$ cat src/rtl/text_cursor_writer.sv
// Cursor-tracking character writer: turns classified key events into registered RAM writes
// over a COLS x ROWS grid, optionally blanking each newly entered row before taking more keys.
module text_cursor_writer #(
    parameter int                COLS    = 80,
    parameter int                ROWS    = 48,
    parameter int                DATA_W  = 8,
    parameter int                TAB_W   = 8,
    parameter logic [DATA_W-1:0] BLANK   = 8'h20,
    parameter bit                CLR_ROW = 1'b1,
    parameter int                AW      = $clog2(COLS*ROWS)
) (
    input  logic                      clk,
    input  logic                      rst,
    input  logic                      key_valid,
    output logic                      key_ready,
    input  logic [1:0]                key_kind,
    input  logic [DATA_W-1:0]         key_code,
    output logic                      wr_en,
    output logic [AW-1:0]             wr_addr,
    output logic [DATA_W-1:0]         wr_data,
    output logic [$clog2(COLS)-1:0]   col,
    output logic [$clog2(ROWS)-1:0]   row,
    output logic                      busy
);

    localparam int CW = $clog2(COLS);
    localparam int RW = $clog2(ROWS);

    localparam logic [CW-1:0] ColMax = CW'(COLS - 1);
    localparam logic [RW-1:0] RowMax = RW'(ROWS - 1);
    localparam logic [AW-1:0] ColsA  = AW'(COLS);

    localparam logic [1:0] KindPrint = 2'b00;
    localparam logic [1:0] KindEnter = 2'b01;
    localparam logic [1:0] KindTab   = 2'b10;
    localparam logic [1:0] KindBack  = 2'b11;

    localparam logic [0:0] StIdle  = 1'b0;
    localparam logic [0:0] StClear = 1'b1;

    logic [0:0]        state_q, state_d;
    logic [CW-1:0]     col_q, col_d;
    logic [RW-1:0]     row_q, row_d;
    logic [CW-1:0]     k_q, k_d;
    logic              wr_en_q, wr_en_d;
    logic [AW-1:0]     wr_addr_q, wr_addr_d;
    logic [DATA_W-1:0] wr_data_q, wr_data_d;

    logic          accept;
    logic          advance;
    logic [RW-1:0] row_adv;
    logic [AW-1:0] row_base;
    logic [AW-1:0] prev_base;
    logic [31:0]   tab_stop;

    assign accept = key_valid && (state_q == StIdle);

    always_comb begin
        row_adv   = (row_q == RowMax) ? '0 : row_q + 1'b1;
        row_base  = AW'(row_q) * ColsA;
        prev_base = AW'(row_q - 1'b1) * ColsA;
        // Computed at 32 bits so the next stop past the last column cannot alias.
        tab_stop  = (32'(col_q) / 32'(TAB_W) + 32'd1) * 32'(TAB_W);
    end

    always_comb begin
        state_d   = state_q;
        col_d     = col_q;
        row_d     = row_q;
        k_d       = k_q;
        wr_en_d   = 1'b0;
        wr_addr_d = wr_addr_q;
        wr_data_d = wr_data_q;
        advance   = 1'b0;

        if (state_q == StClear) begin
            wr_en_d   = 1'b1;
            wr_addr_d = row_base + AW'(k_q);
            wr_data_d = BLANK;
            if (k_q == ColMax) begin
                state_d = StIdle;
                k_d     = '0;
            end else begin
                k_d = k_q + 1'b1;
            end
        end else if (accept) begin
            unique case (key_kind)
                KindPrint: begin
                    wr_en_d   = 1'b1;
                    wr_addr_d = row_base + AW'(col_q);
                    wr_data_d = key_code;
                    if (col_q == ColMax) begin
                        advance = 1'b1;
                    end else begin
                        col_d = col_q + 1'b1;
                    end
                end
                KindEnter: advance = 1'b1;
                KindTab: begin
                    if (tab_stop >= 32'(COLS)) begin
                        advance = 1'b1;
                    end else begin
                        col_d = CW'(tab_stop);
                    end
                end
                KindBack: begin
                    if (col_q != '0) begin
                        col_d     = col_q - 1'b1;
                        wr_en_d   = 1'b1;
                        wr_addr_d = row_base + AW'(col_q - 1'b1);
                        wr_data_d = BLANK;
                    end else if (row_q != '0) begin
                        row_d     = row_q - 1'b1;
                        col_d     = ColMax;
                        wr_en_d   = 1'b1;
                        wr_addr_d = prev_base + AW'(ColMax);
                        wr_data_d = BLANK;
                    end
                end
                default: ;
            endcase

            if (advance) begin
                col_d = '0;
                row_d = row_adv;
                if (CLR_ROW) begin
                    state_d = StClear;
                    k_d     = '0;
                end
            end
        end
    end

    always_ff @(posedge clk or posedge rst) begin
        if (rst) begin
            state_q   <= StIdle;
            col_q     <= '0;
            row_q     <= '0;
            k_q       <= '0;
            wr_en_q   <= 1'b0;
            wr_addr_q <= '0;
            wr_data_q <= '0;
        end else begin
            state_q   <= state_d;
            col_q     <= col_d;
            row_q     <= row_d;
            k_q       <= k_d;
            wr_en_q   <= wr_en_d;
            wr_addr_q <= wr_addr_d;
            wr_data_q <= wr_data_d;
        end
    end

    assign key_ready = (state_q == StIdle);
    assign busy      = (state_q == StClear);
    assign wr_en     = wr_en_q;
    assign wr_addr   = wr_addr_q;
    assign wr_data   = wr_data_q;
    assign col       = col_q;
    assign row       = row_q;

endmodule

$ cat config.mk
export PLATFORM = asap7
export DESIGN_NAME = text_cursor_writer
export DESIGN_NICKNAME = d
export VERILOG_FILES = /design/src/rtl/text_cursor_writer.sv
export SDC_FILE = /design/constraint.sdc
export NUM_CORES = 1
export LEC_CHECK = 0
export BUFFER_PORTS_ARGS = -buffer_cell BUFx3_ASAP7_75t_R
export CORE_MARGIN = 2.5
export CORE_UTILIZATION = 50
export CORNER = WC
export CTS_CLUSTER_SIZE = 25
export DETAILED_ROUTE_END_ITERATION = 10
export PLACE_DENSITY_LB_ADDON = 0.15
export SETUP_SLACK_MARGIN = 50.0
export SLEW_MARGIN = 10
export SYNTH_ARGS = -nofsm -noshare
export SYNTH_HDL_FRONTEND = slang
export SYNTH_SLANG_ARGS = --single-unit
$ cat constraint.sdc
# times in ps, capacitances in fF
create_clock -name clk -period 755 [get_ports clk]
set_clock_uncertainty 5 [all_clocks]
set_input_delay 37.75 -clock clk [delete_from_list [all_inputs] [get_ports clk]]
set_output_delay 37.75 -clock clk [all_outputs]
set_load 10 [all_outputs]
==> reports/qor.yml, run 1 <==
sta:
  whs_ps: 5.647
  rsz0062_at_grt: "false"
  slew_headroom: 0.2639
  max_freq_ghz: 1.470
  min_period_ps: 680.2
  setup_viol: 0
  finalSetupTns_ps: 0
  slew_viol_final: 0
  tightest_slew_ps: 235.6
  report.final.hold_viol_count: 0
  min_period_over_period: 0.9009
pwr:
  intPower_mw: 0.2936
  p_seq_frac: 0.166
  comb_power_share: 0.787
  p_leak_nw: 606.2
  sw_frac_of_total: 0.5017
  p_per_area_nw_per_um2: 9855
  vdd_drop_max_mv: 3.635
  p_sw_mw: 0.2962
  p_total_mw: 0.5904
  p_clk_frac: 0.047
final_layout:
  diodes: 0
  register_area_sq_um: 15.92
  drive_above_1_share: 0.3600
  multi_input_area_sq_um: 29.50
  final_core_util: 0.6137
  layout_common_cells: "INVx1 (50), AO21x1 (49), BUFx3 (49)"
  final_nets: 520
  n_fill_cell: 571
  final_common_cell: "INVx1"
  area_delta_synth_final_pct: 17.87
critical_path:
  startpoint_type: "register"
  cp_cell_sequence: "INVx6 -> FAx1 -> OR2x2 -> FAx1 -> XOR2x2 -> XNOR2x2 -> AND5x1 -> XNOR2x2 -> OA21x2 -> OA31x2 -> OAI22x1"
  rrSetupSlack_ps: 75
  path_class: "register to register"
  crit_required_ps: 803
  max_stage_delay_ps: 131
  cp-end-kind: "register"
  crit_arrival_ps: 728
  worstPathMaxFanout: 7
  critical-path-top-delay-family: "XOR/XNOR gates"
  worst-path-buf-inv: 1
  reg2reg_from: "row[1]"
  worstReg2RegEnd: "wr_addr[11]"
  worstRegToRegCells: 11
  cpMaxStageDelayCell: "DFFASRHQNx1"
clock_tree:
  htree_levels: 2
  tritoncts: "built"
  post_cts_resized: 0
  cts_sinks: 42
  cts_made_buffers: 5
  cts_max_path_buffers: 2
  clk_latency_ps: 91
  path_clk_slew_ps: 79
  root_buffer: "BUFx2"
detailed_routing:
  wl_per_cell_microns: 1.951
  dr.pass1.iters: 4
  ant_nets: 0
  m3_length_microns: 553
  drt-initial-drc-count: 138
  via_count: 3936
  vias_per_cell: 6.881
  dr_wl_m4_microns: 100
  wl_m2_microns: 426
  highest_layer: "M5"
  drc: 0
  drt-total-wl_mm: 1.116
place:
  port_buffers: 48
  place_hpwl_microns: 838.8
  gp_congestion: 0.5439
floorplanning:
  die_h_microns: 15.08
  initial_core_util: 0.5206
  die-area_sq_um: 227.5
  die_x_microns: 15.08
  coreArea_sq_um: 97.63
  rows: 36
  io-pin-count: 49
synthesis:
  synth_top_cell_area_share: 0.3133
  avgSynthCellArea_sq_um: 0.1274
  synth_cells: 399
  yosysTopAreaCell: "DFFASRHQNx1"
  ys_seq_area_frac: 0.3133
  ys.flop_type: "DFFASRHQNx1"
  synthDistinctLibCells: 37
  synthArstFlopShare: 1.000
  yosysWarnings: 1
  synth.area.top_cells: "DFFASRHQNx1 (31%), XNOR2x2 (9.8%), AO21x1 (8.4%)"
  synth_seq_cells: 42
  netlist_area_sq_um: 50.83
global_route:
  grt_max_degree: 32
  grt_pass1_wl_mm: 1.755
  grt_usage: 0.05746
  grt-ovfl-total: 0
  grt_pass1_vias: 3487
hold_path:
  hold_depth: 4
  worstHoldStart: "key_code[0]"
  hold_class: "input pin to register"
  whs_endpoint: "wr_data[0]"
run:
  maxCapViolations: 0
status:
  outcome: "complete, no violations"
state kept, by name, summed over array words and instances (netlist names):
register,flops
wr_addr,12
wr_data,8
col,7
k_q,7
row,6
busy,1
wr_en,1
cells by family after synthesis:
family / share of synthesized area
AO/OA/AOI/OAI: 0.2392
XOR/XNOR: 0.1104
adder cells (fa/ha/maj): 0.03987
buffers and inverters: 0.1056
flip-flops: 0.3133
other: 0.0008606
AND/OR/NAND/NOR: 0.1908
repair_timing:
| item | in CTS | in global routing |
|---|---|---|
| hold endpoints to repair | 21 | 3 |
| setup buffers | 2 | 0 |
| setup endpoints to repair | 2 | 0 |
| hold buffers | 20 | 3 |
worst max-delay path by stage:
stage / startpoint / to / slack (ps) / cells after the start
floorplan: row[3] / wr_addr[11] / 44 / 11
global placement: row[2] / wr_addr[11] / 71 / 11
detailed placement: row[2] / wr_addr[11] / 57 / 11
CTS: row[1] / wr_addr[11] / 76 / 11
global route: col[1] / wr_addr[10] / 55 / 10
finish: row[1] / wr_addr[11] / 75 / 11
layout make-up:
| cell class | instances | area share |
|---|---|---|
| clock buffers | 5 | 0.006084 |
| clock inverters | 3 | 0.008275 |
| inverters | 55 | 0.04405 |
| multi-input cells | 266 | 0.4923 |
| flip-flops and latches | 42 | 0.2658 |
| well taps | 72 | 0.03505 |
| tie cells | 42 | 0.03066 |
| repair buffers | 87 | 0.1178 |
cell usage after synthesis, drive strengths merged, types with 2 or more instances:
library cell / count
AO21: 49
OR4: 6
DFFASRHQN: 42
INV: 55
MAJ: 3
FA: 8
OR5: 2
AND4: 7
BUF: 35
AND3: 22
OA222: 2
NAND2: 17
OR2: 5
AO32: 10
OA211: 9
OR3: 15
AOI21: 12
NOR2: 19
XOR2: 4
XNOR2: 31
OAI22: 5
OAI21: 11
OA21: 12
AND2: 11
layer usage:
metal	track usage	up-vias
M7	0	-
M6	0	0
M5	0.01335	0
M4	0.01743	40
M3	0.1149	241
M2	0.1321	2172
M1	-	1483
power by group through the flow:
stage | logic [mW] | registers [mW] | clock network (mW)
global route | 0.485 | 0.0997 | 0.0298
CTS | 0.465 | 0.0979 | 0.0279
global placement | 0.457 | 0.100 | 0
floorplan | 0.411 | 0.0973 | 0
detailed placement | 0.461 | 0.100 | 0
finish | 0.465 | 0.0981 | 0.0278
stage by stage:
| step | area, sq um | setup WS (ps) | instances |
|---|---|---|---|
| finish | 59.91 | 74.83 | 572 |
| global route | 59.91 | 55.29 | 572 |
| CTS | 59.69 | 75.54 | 569 |
| detailed placement | 57.21 | 56.80 | 539 |
| global placement | 57.21 | 70.91 | 539 |
| floorplan | 52.79 | 43.69 | 440 |
worst min-delay path, cell delays in order:
cell	delay, ps
BUFx2	23
BUFx3	24
BUFx2	26
AO32x1	29
Note: power is estimated with default switching activity, not from simulation.
==> run 2: changes to the inputs <==
--- a/config.mk
+++ b/config.mk
@@ -7,5 +7,5 @@
 export LEC_CHECK = 0
 export BUFFER_PORTS_ARGS = -buffer_cell BUFx3_ASAP7_75t_R
-export CORE_MARGIN = 2.5
+export CORE_MARGIN = 0.75
 export CORE_UTILIZATION = 50
 export CORNER = WC
@@ -13,4 +13,5 @@
 export DETAILED_ROUTE_END_ITERATION = 10
 export PLACE_DENSITY_LB_ADDON = 0.15
+export REMOVE_ABC_BUFFERS = 1
 export SETUP_SLACK_MARGIN = 50.0
 export SLEW_MARGIN = 10
--- a/constraint.sdc
+++ b/constraint.sdc
@@ -4,3 +4,3 @@
 set_input_delay 37.75 -clock clk [delete_from_list [all_inputs] [get_ports clk]]
 set_output_delay 37.75 -clock clk [all_outputs]
-set_load 10 [all_outputs]
+set_load 0.5 [all_outputs]
==> run 2 against run 1 <==
Final area decreased by 0.49%. Critical path depth did not move. Worst setup slack worse by 0.95 ps. Cell count stayed put.
==> reports/qor.yml, run 2 (synthesized netlist as in run 1, its figures left out) <==
floorplanning:
  io-pin-count: 49  # unchanged
  rows: 37  # +2.8%
  die-area_sq_um: 134.1  # -41%
  die_x_microns: 11.58  # -23%
  initial_core_util: 0.5065  # -0.01407
  die_h_microns: 11.58  # -23%
  coreArea_sq_um: 100.3  # +2.8%
final_layout:
  final_common_cell: "INVx1"
  multi_input_area_sq_um: 29.50  # unchanged
  final_core_util: 0.5942  # -0.01949
  drive_above_1_share: 0.3554  # -0.004578
  largest_reg_flops: 12  # unchanged
  final_cell_area_sq_um: 59.62  # -0.49%
  layout_common_cells: "INVx1 (51), AO21x1 (49), BUFx3 (48)"
  n_fill_cell: 588  # +3.0%
  area_delta_synth_final_pct: 17.30
  register_area_sq_um: 15.92  # unchanged
  diodes: 0  # unchanged
  final_nets: 518  # -0.38%
sta:
  min_period_ps: 681.1  # +0.9491 ps
  setup_viol: 0  # unchanged
  slew_viol_final: 0  # unchanged
  report.final.hold_viol_count: 0  # unchanged
  whs_ps: 7.113  # +1.466 ps
  setup_slack_ps: 73.88  # -0.9491 ps
  min_period_over_period: 0.9021  # +0.001257
  rsz0062_at_grt: "false"
  slew_headroom: 0.2793  # +0.01545
  tightest_slew_ps: 230.6  # -4.943 ps
  max_freq_ghz: 1.468  # -0.14%
pwr:
  sw_frac_of_total: 0.4334  # -0.06833
  comb_power_share: 0.753  # -0.034
  intPower_mw: 0.2955  # +0.66%
  p_clk_frac: 0.057  # +0.010
  p_leak_nw: 604.4  # -0.30%
  p_per_area_nw_per_um2: 8767  # -11%
  p_seq_frac: 0.191  # +0.025
  vdd_drop_max_mv: 2.952  # -19%
  p_sw_mw: 0.2265  # -24%
  p_total_mw: 0.5226  # -11%
clock_tree:
  cts_made_buffers: 5  # unchanged
  cts_max_path_buffers: 2  # unchanged
  tritoncts: "built"
  path_clk_slew_ps: 69  # -11 ps
  htree_levels: 2  # unchanged
  clk_latency_ps: 88  # -4 ps
  root_buffer: "BUFx2"
  cts_sinks: 42  # unchanged
run:
  maxCapViolations: 0  # unchanged
hold_path:
  hold_class: "input pin to register"
  hold_depth: 4  # unchanged
detailed_routing:
  dr.pass1.iters: 4  # unchanged
  drt-total-wl_mm: 1.012  # -9.3%
  m3_length_microns: 513  # -7.2%
  vias_per_cell: 6.682  # -2.9%
  wl_m2_microns: 380  # -11%
  drt-initial-drc-count: 131  # -5.1%
  dr_wl_m4_microns: 86  # -14%
  drc: 0  # unchanged
  wl_per_cell_microns: 1.769  # -9.3%
  ant_nets: 0  # unchanged
  via_count: 3822  # -2.9%
place:
  port_buffers: 48  # unchanged
  place_hpwl_microns: 768.9  # -8.3%
  dp_slack_ps: 50.33  # -6.467 ps
  placed_area_sq_um: 57.10  # -0.20%
  gp_congestion: 0.5622  # +3.4%
global_route:
  grt_pass1_wl_mm: 1.667  # -5.0%
  grt_pass1_vias: 3550  # +1.8%
  grt-ovfl-total: 0  # unchanged
  grt_max_degree: 30  # -6.3%
  grt_usage: 0.09471  # +0.03725
critical_path:
  startpoint_type: "register"
  crit_arrival_ps: 727  # about the same
  cp-end-kind: "register"
  path_class: "register to register"
  worstRegToRegCells: 11  # unchanged
  worstPathMaxFanout: 7  # unchanged
  crit_required_ps: 801  # -2 ps
status:
  outcome: "complete, no violations"
## run 2: timing repair
action	4_1_cts	5_1_grt
setup buffers	2	2
hold buffers	18	2
pin swaps	0	2
resized for setup	0	1
setup endpoints to repair	2	1
endpoints found under the hold margin	22	14
## run 2: critical path, cell delays in order (launching register included)
cell         delay [ps]
DFFASRHQNx1         127
NOR2x1               31
FAx1                 46
OR2x2                50
FAx1                 46
XOR2x2               52
XNOR2x2              62
AND5x1               69
XNOR2x2              56
OA21x2               35
OA31x2               42
OAI22x1              20
## run 2: routing by layer
metal,GRT usage,up-vias,share of wire
M1,-,1478,-
M2,0.2224,2096,0.38
M3,0.1929,204,0.51
M4,0.02320,44,0.085
M5,0.02346,0,0.031
M6,0,0,0
M7,0,-,0
## run 2: through the flow
step	instances	setup TNS, ps
floorplan	405	-108.2
global placement	540	0
detailed placement	540	0
CTS	568	0
global route	572	0
finish	572	0
## run 2: path summary, 6_finish.rpt
path                                   from     endpoint  slack [ps]
worst min-delay path            key_kind[1]       col[0]           7
worst min register to register  wr_addr[11]  wr_addr[11]          76
worst max register to register       row[2]  wr_addr[11]          74
max in group asynchronous               rst  wr_addr[11]         541
worst max-delay path                 row[2]  wr_addr[11]          74
min in group asynchronous               rst       row[1]          28
## run 2: area by class of cell
cell class	instances	area share
sequential	42	0.2671
multi-input combinational	266	0.4947
timing repair buffer	85	0.1157
clock buffer	6	0.009538
tie	42	0.03081
clock inverter	2	0.003179
inverter	55	0.04280
tap	74	0.03619
## run 2: power by group through the flow
stage | clock network (mW) | logic [mW] | registers [mW]
finish | 0.0296 | 0.393 | 0.0998
detailed placement | 0 | 0.389 | 0.102
floorplan | 0 | 0.314 | 0.109
global route | 0.0320 | 0.415 | 0.102
CTS | 0.0301 | 0.392 | 0.0998
global placement | 0 | 0.384 | 0.102
==> run 3: changes to the inputs <==
- ABC_AREA: not set -> 1
==> run 3 against run 2 <==
Cell count is 5.1% higher. Power is 87% lower. Sequential power is 66% lower. Die area is 5.3% higher. Worst setup slack better by 26 ps. Critical endpoint is now wr_addr[10]. Largest cell class unchanged. Highest routed layer unchanged.
==> reports/qor.yml, run 3 <==
synthesis:
  ys.flop_type: "DFFASRHQNx1"
  synth_top_cell_area_share: 0.2953  # -0.01796
  avgSynthCellArea_sq_um: 0.1248  # -2.0%
  synth_common_cells: "INVx1 (68), DFFASRHQNx1 (42), AO21x1 (39)"
  netlist_area_sq_um: 53.92  # +6.1%
  synthArstFlopShare: 1.000  # unchanged
  synth_most_common_cell: "INVx1"
  synthDistinctLibCells: 43  # +16%
  synth_cells: 432  # +8.3%
  ys_seq_area_frac: 0.2953  # -0.01796
  synth.area.top_cells: "DFFASRHQNx1 (30%), XOR2x2 (6.8%), AO21x1 (6.3%)"
  yosysWarnings: 1  # unchanged
  yosysTopAreaCell: "DFFASRHQNx1"
  synth_seq_cells: 42  # unchanged
clock_tree:
  cts_sinks: 42  # unchanged
  cts_setup_buffers: 0  # -2
  postCtsHoldBufs: 17  # -1
  tritoncts: "built"
  clk_latency_ps: 89  # about the same
  cts_max_path_buffers: 2  # unchanged
  htree_levels: 2  # unchanged
  cts_made_buffers: 5  # unchanged
  post_cts_resized: 0  # unchanged
  path_clk_slew_ps: 73  # +4 ps
  root_buffer: "BUFx2"
place:
  port_buffers: 48  # unchanged
  gp_congestion: 0.5438  # -3.3%
  place_hpwl_microns: 812.1  # +5.6%
pwr:
  p_seq_frac: 0.484  # +0.293
  sw_frac_of_total: 0.3524  # -0.08103
  p_clk_frac: 0.369  # +0.312
  intPower_mw: 0.04481  # -85%
  comb_power_share: 0.147  # -0.606
  vdd_drop_max_mv: 0.6228  # -79%
  p_leak_nw: 829.2  # +37%
  p_sw_mw: 0.02483  # -89%
  p_per_area_nw_per_um2: 1140  # -87%
  p_total_mw: 0.07047  # -87%
sta:
  slew_headroom: 0.3016  # +0.02226
  slew_viol_final: 0  # unchanged
  tightest_slew_ps: 223.5  # -7.123 ps
  min_period_ps: 654.7  # -26.41 ps
  min_period_over_period: 0.8672  # -0.03498
  rsz0062_at_grt: "false"
  max_freq_ghz: 1.527  # +4.0%
  finalSetupTns_ps: 0  # unchanged
  setup_viol: 0  # unchanged
  report.final.hold_viol_count: 0  # unchanged
floorplanning:
  initial_core_util: 0.5069  # about the same
  die-area_sq_um: 141.2  # +5.3%
  io-pin-count: 49  # unchanged
  die_x_microns: 11.88  # +2.6%
  die_h_microns: 11.88  # +2.6%
  rows: 38  # +2.7%
  coreArea_sq_um: 106.4  # +6.0%
critical_path:
  worstPathMaxFanout: 6  # -1
  worstReg2RegEnd: "wr_addr[10]"
  path_class: "register to register"
  worstRegToRegCells: 12  # +1
  reg2reg_from: "row[3]"
  startpoint_type: "register"
  cp-end-kind: "register"
  rrSetupSlack_ps: 100  # +26 ps
  crit_required_ps: 802  # about the same
  crit_arrival_ps: 702  # -25 ps
final_layout:
  drive_above_1_share: 0.3410  # -0.01447
  largest_reg_flops: 12  # unchanged
  n_fill_cell: 593  # +0.85%
  layout_common_cells: "INVx1 (67), BUFx3 (48), DFFASRHQNx1 (42), TIEHIx1 (42), AO21x1 (39)"
  register_area_sq_um: 15.92  # unchanged
  diodes: 0  # unchanged
  multi_input_area_sq_um: 31.49  # +6.8%
  final_nets: 545  # +5.2%
  final_common_cell: "INVx1"
  area_delta_synth_final_pct: 14.68
detailed_routing:
  dr.pass1.iters: 2  # -2
  ant_nets: 0  # unchanged
  vias_per_cell: 6.359  # -4.8%
  wl_per_cell_microns: 1.691  # -4.4%
  drt-total-wl_mm: 1.016  # +0.40%
  drt-initial-drc-count: 61  # -53%
  via_count: 3822  # unchanged
  drc: 0  # unchanged
status:
  outcome: "complete, no violations"
run:
  maxCapViolations: 0  # unchanged
global_route:
  grt_pass1_vias: 3672  # +3.4%
  grt_max_degree: 28  # -6.7%
  grt_usage: 0.09440  # -0.0003044
  grt-ovfl-total: 0  # unchanged
  grt_pass1_wl_mm: 1.710  # +2.6%
hold_path:
  hold_class: "input pin to asynchronous set/reset pin"
## run 3: worst max-delay path by stage
stage	endpoint	depth (start not counted)	from
after floorplan	wr_addr[10]	9	row[1]
after global placement	wr_addr[10]	12	row[3]
after detailed placement	wr_addr[10]	12	row[3]
after CTS	wr_addr[10]	12	row[3]
after global routing	wr_addr[11]	14	row[3]
final	wr_addr[10]	12	row[3]
## run 3: per-stage QoR
stage / setup slack (ps) / util / hold WS (ps) / instances / instance area (sq um)
floorplan: 18.54 / - / 41.41 / 443 / 52.90
global placement: 124.5 / 0.5639 / 65.45 / 576 / 59.98
detailed placement: 113.4 / 0.5639 / 65.64 / 576 / 59.98
CTS: 98.51 / 0.5813 / 5.194 / 601 / 61.83
global route: 73.19 / 0.5813 / 1.671 / 601 / 61.83
finish: 100.3 / 0.5813 / 4.743 / 601 / 61.83
## run 3: cells by family (layout without fill, tap and decap cells)
logic type	Yosys count	after routing	share of synthesized area
xor+xnor	27	27	0.08058
fa+ha+maj	8	8	0.03029
buf+inv	108	160	0.1198
other cells	1	42	0.0008112
compound gates	119	119	0.2363
simple gates	127	127	0.2369
flops	42	42	0.2953
## run 3: power groups by stage
stage	sequential (mW)	combinational (mW)	clock, mW
after floorplan	0.0353	0.00670	0
after global placement	0.0353	0.00914	0
after detailed placement	0.0353	0.00916	0
after CTS	0.0341	0.0103	0.0266
after global routing	0.0341	0.0111	0.0284
final	0.0341	0.0104	0.0260
## run 3: area by class of cell
class,instances,area share
Inverter,78,0.05918
Clock inverter,3,0.004008
Sequential cell,42,0.2575
Multi-Input combinational cell,281,0.5093
Tap cell,76,0.03584
Clock buffer,5,0.005895
Timing Repair Buffer,74,0.09856
Tie cell,42,0.02971
## run 3: routing by layer
layer / wire [microns] / up-vias / GRT usage / share of wire
M6: 0 / 0 / 0 / 0
M3: 528 / 172 / 0.1960 / 0.52
M1: - / 1511 / - / -
M7: 0 / - / 0 / 0
M4: 83 / 23 / 0.02547 / 0.082
M2: 386 / 2116 / 0.2201 / 0.38
M5: 18 / 0 / 0.01889 / 0.018
## run 3: critical path, stage by stage (launching register included)
cell	delay, ps
DFFASRHQNx1	138
INVx3	39
FAx1	53
INVx1	36
NAND2x1	33
FAx1	62
BUFx2	48
XOR2x2	49
NAND3x1	28
OAI21x1	26
XOR2x2	55
AOI21x1	16
OAI22x1	28
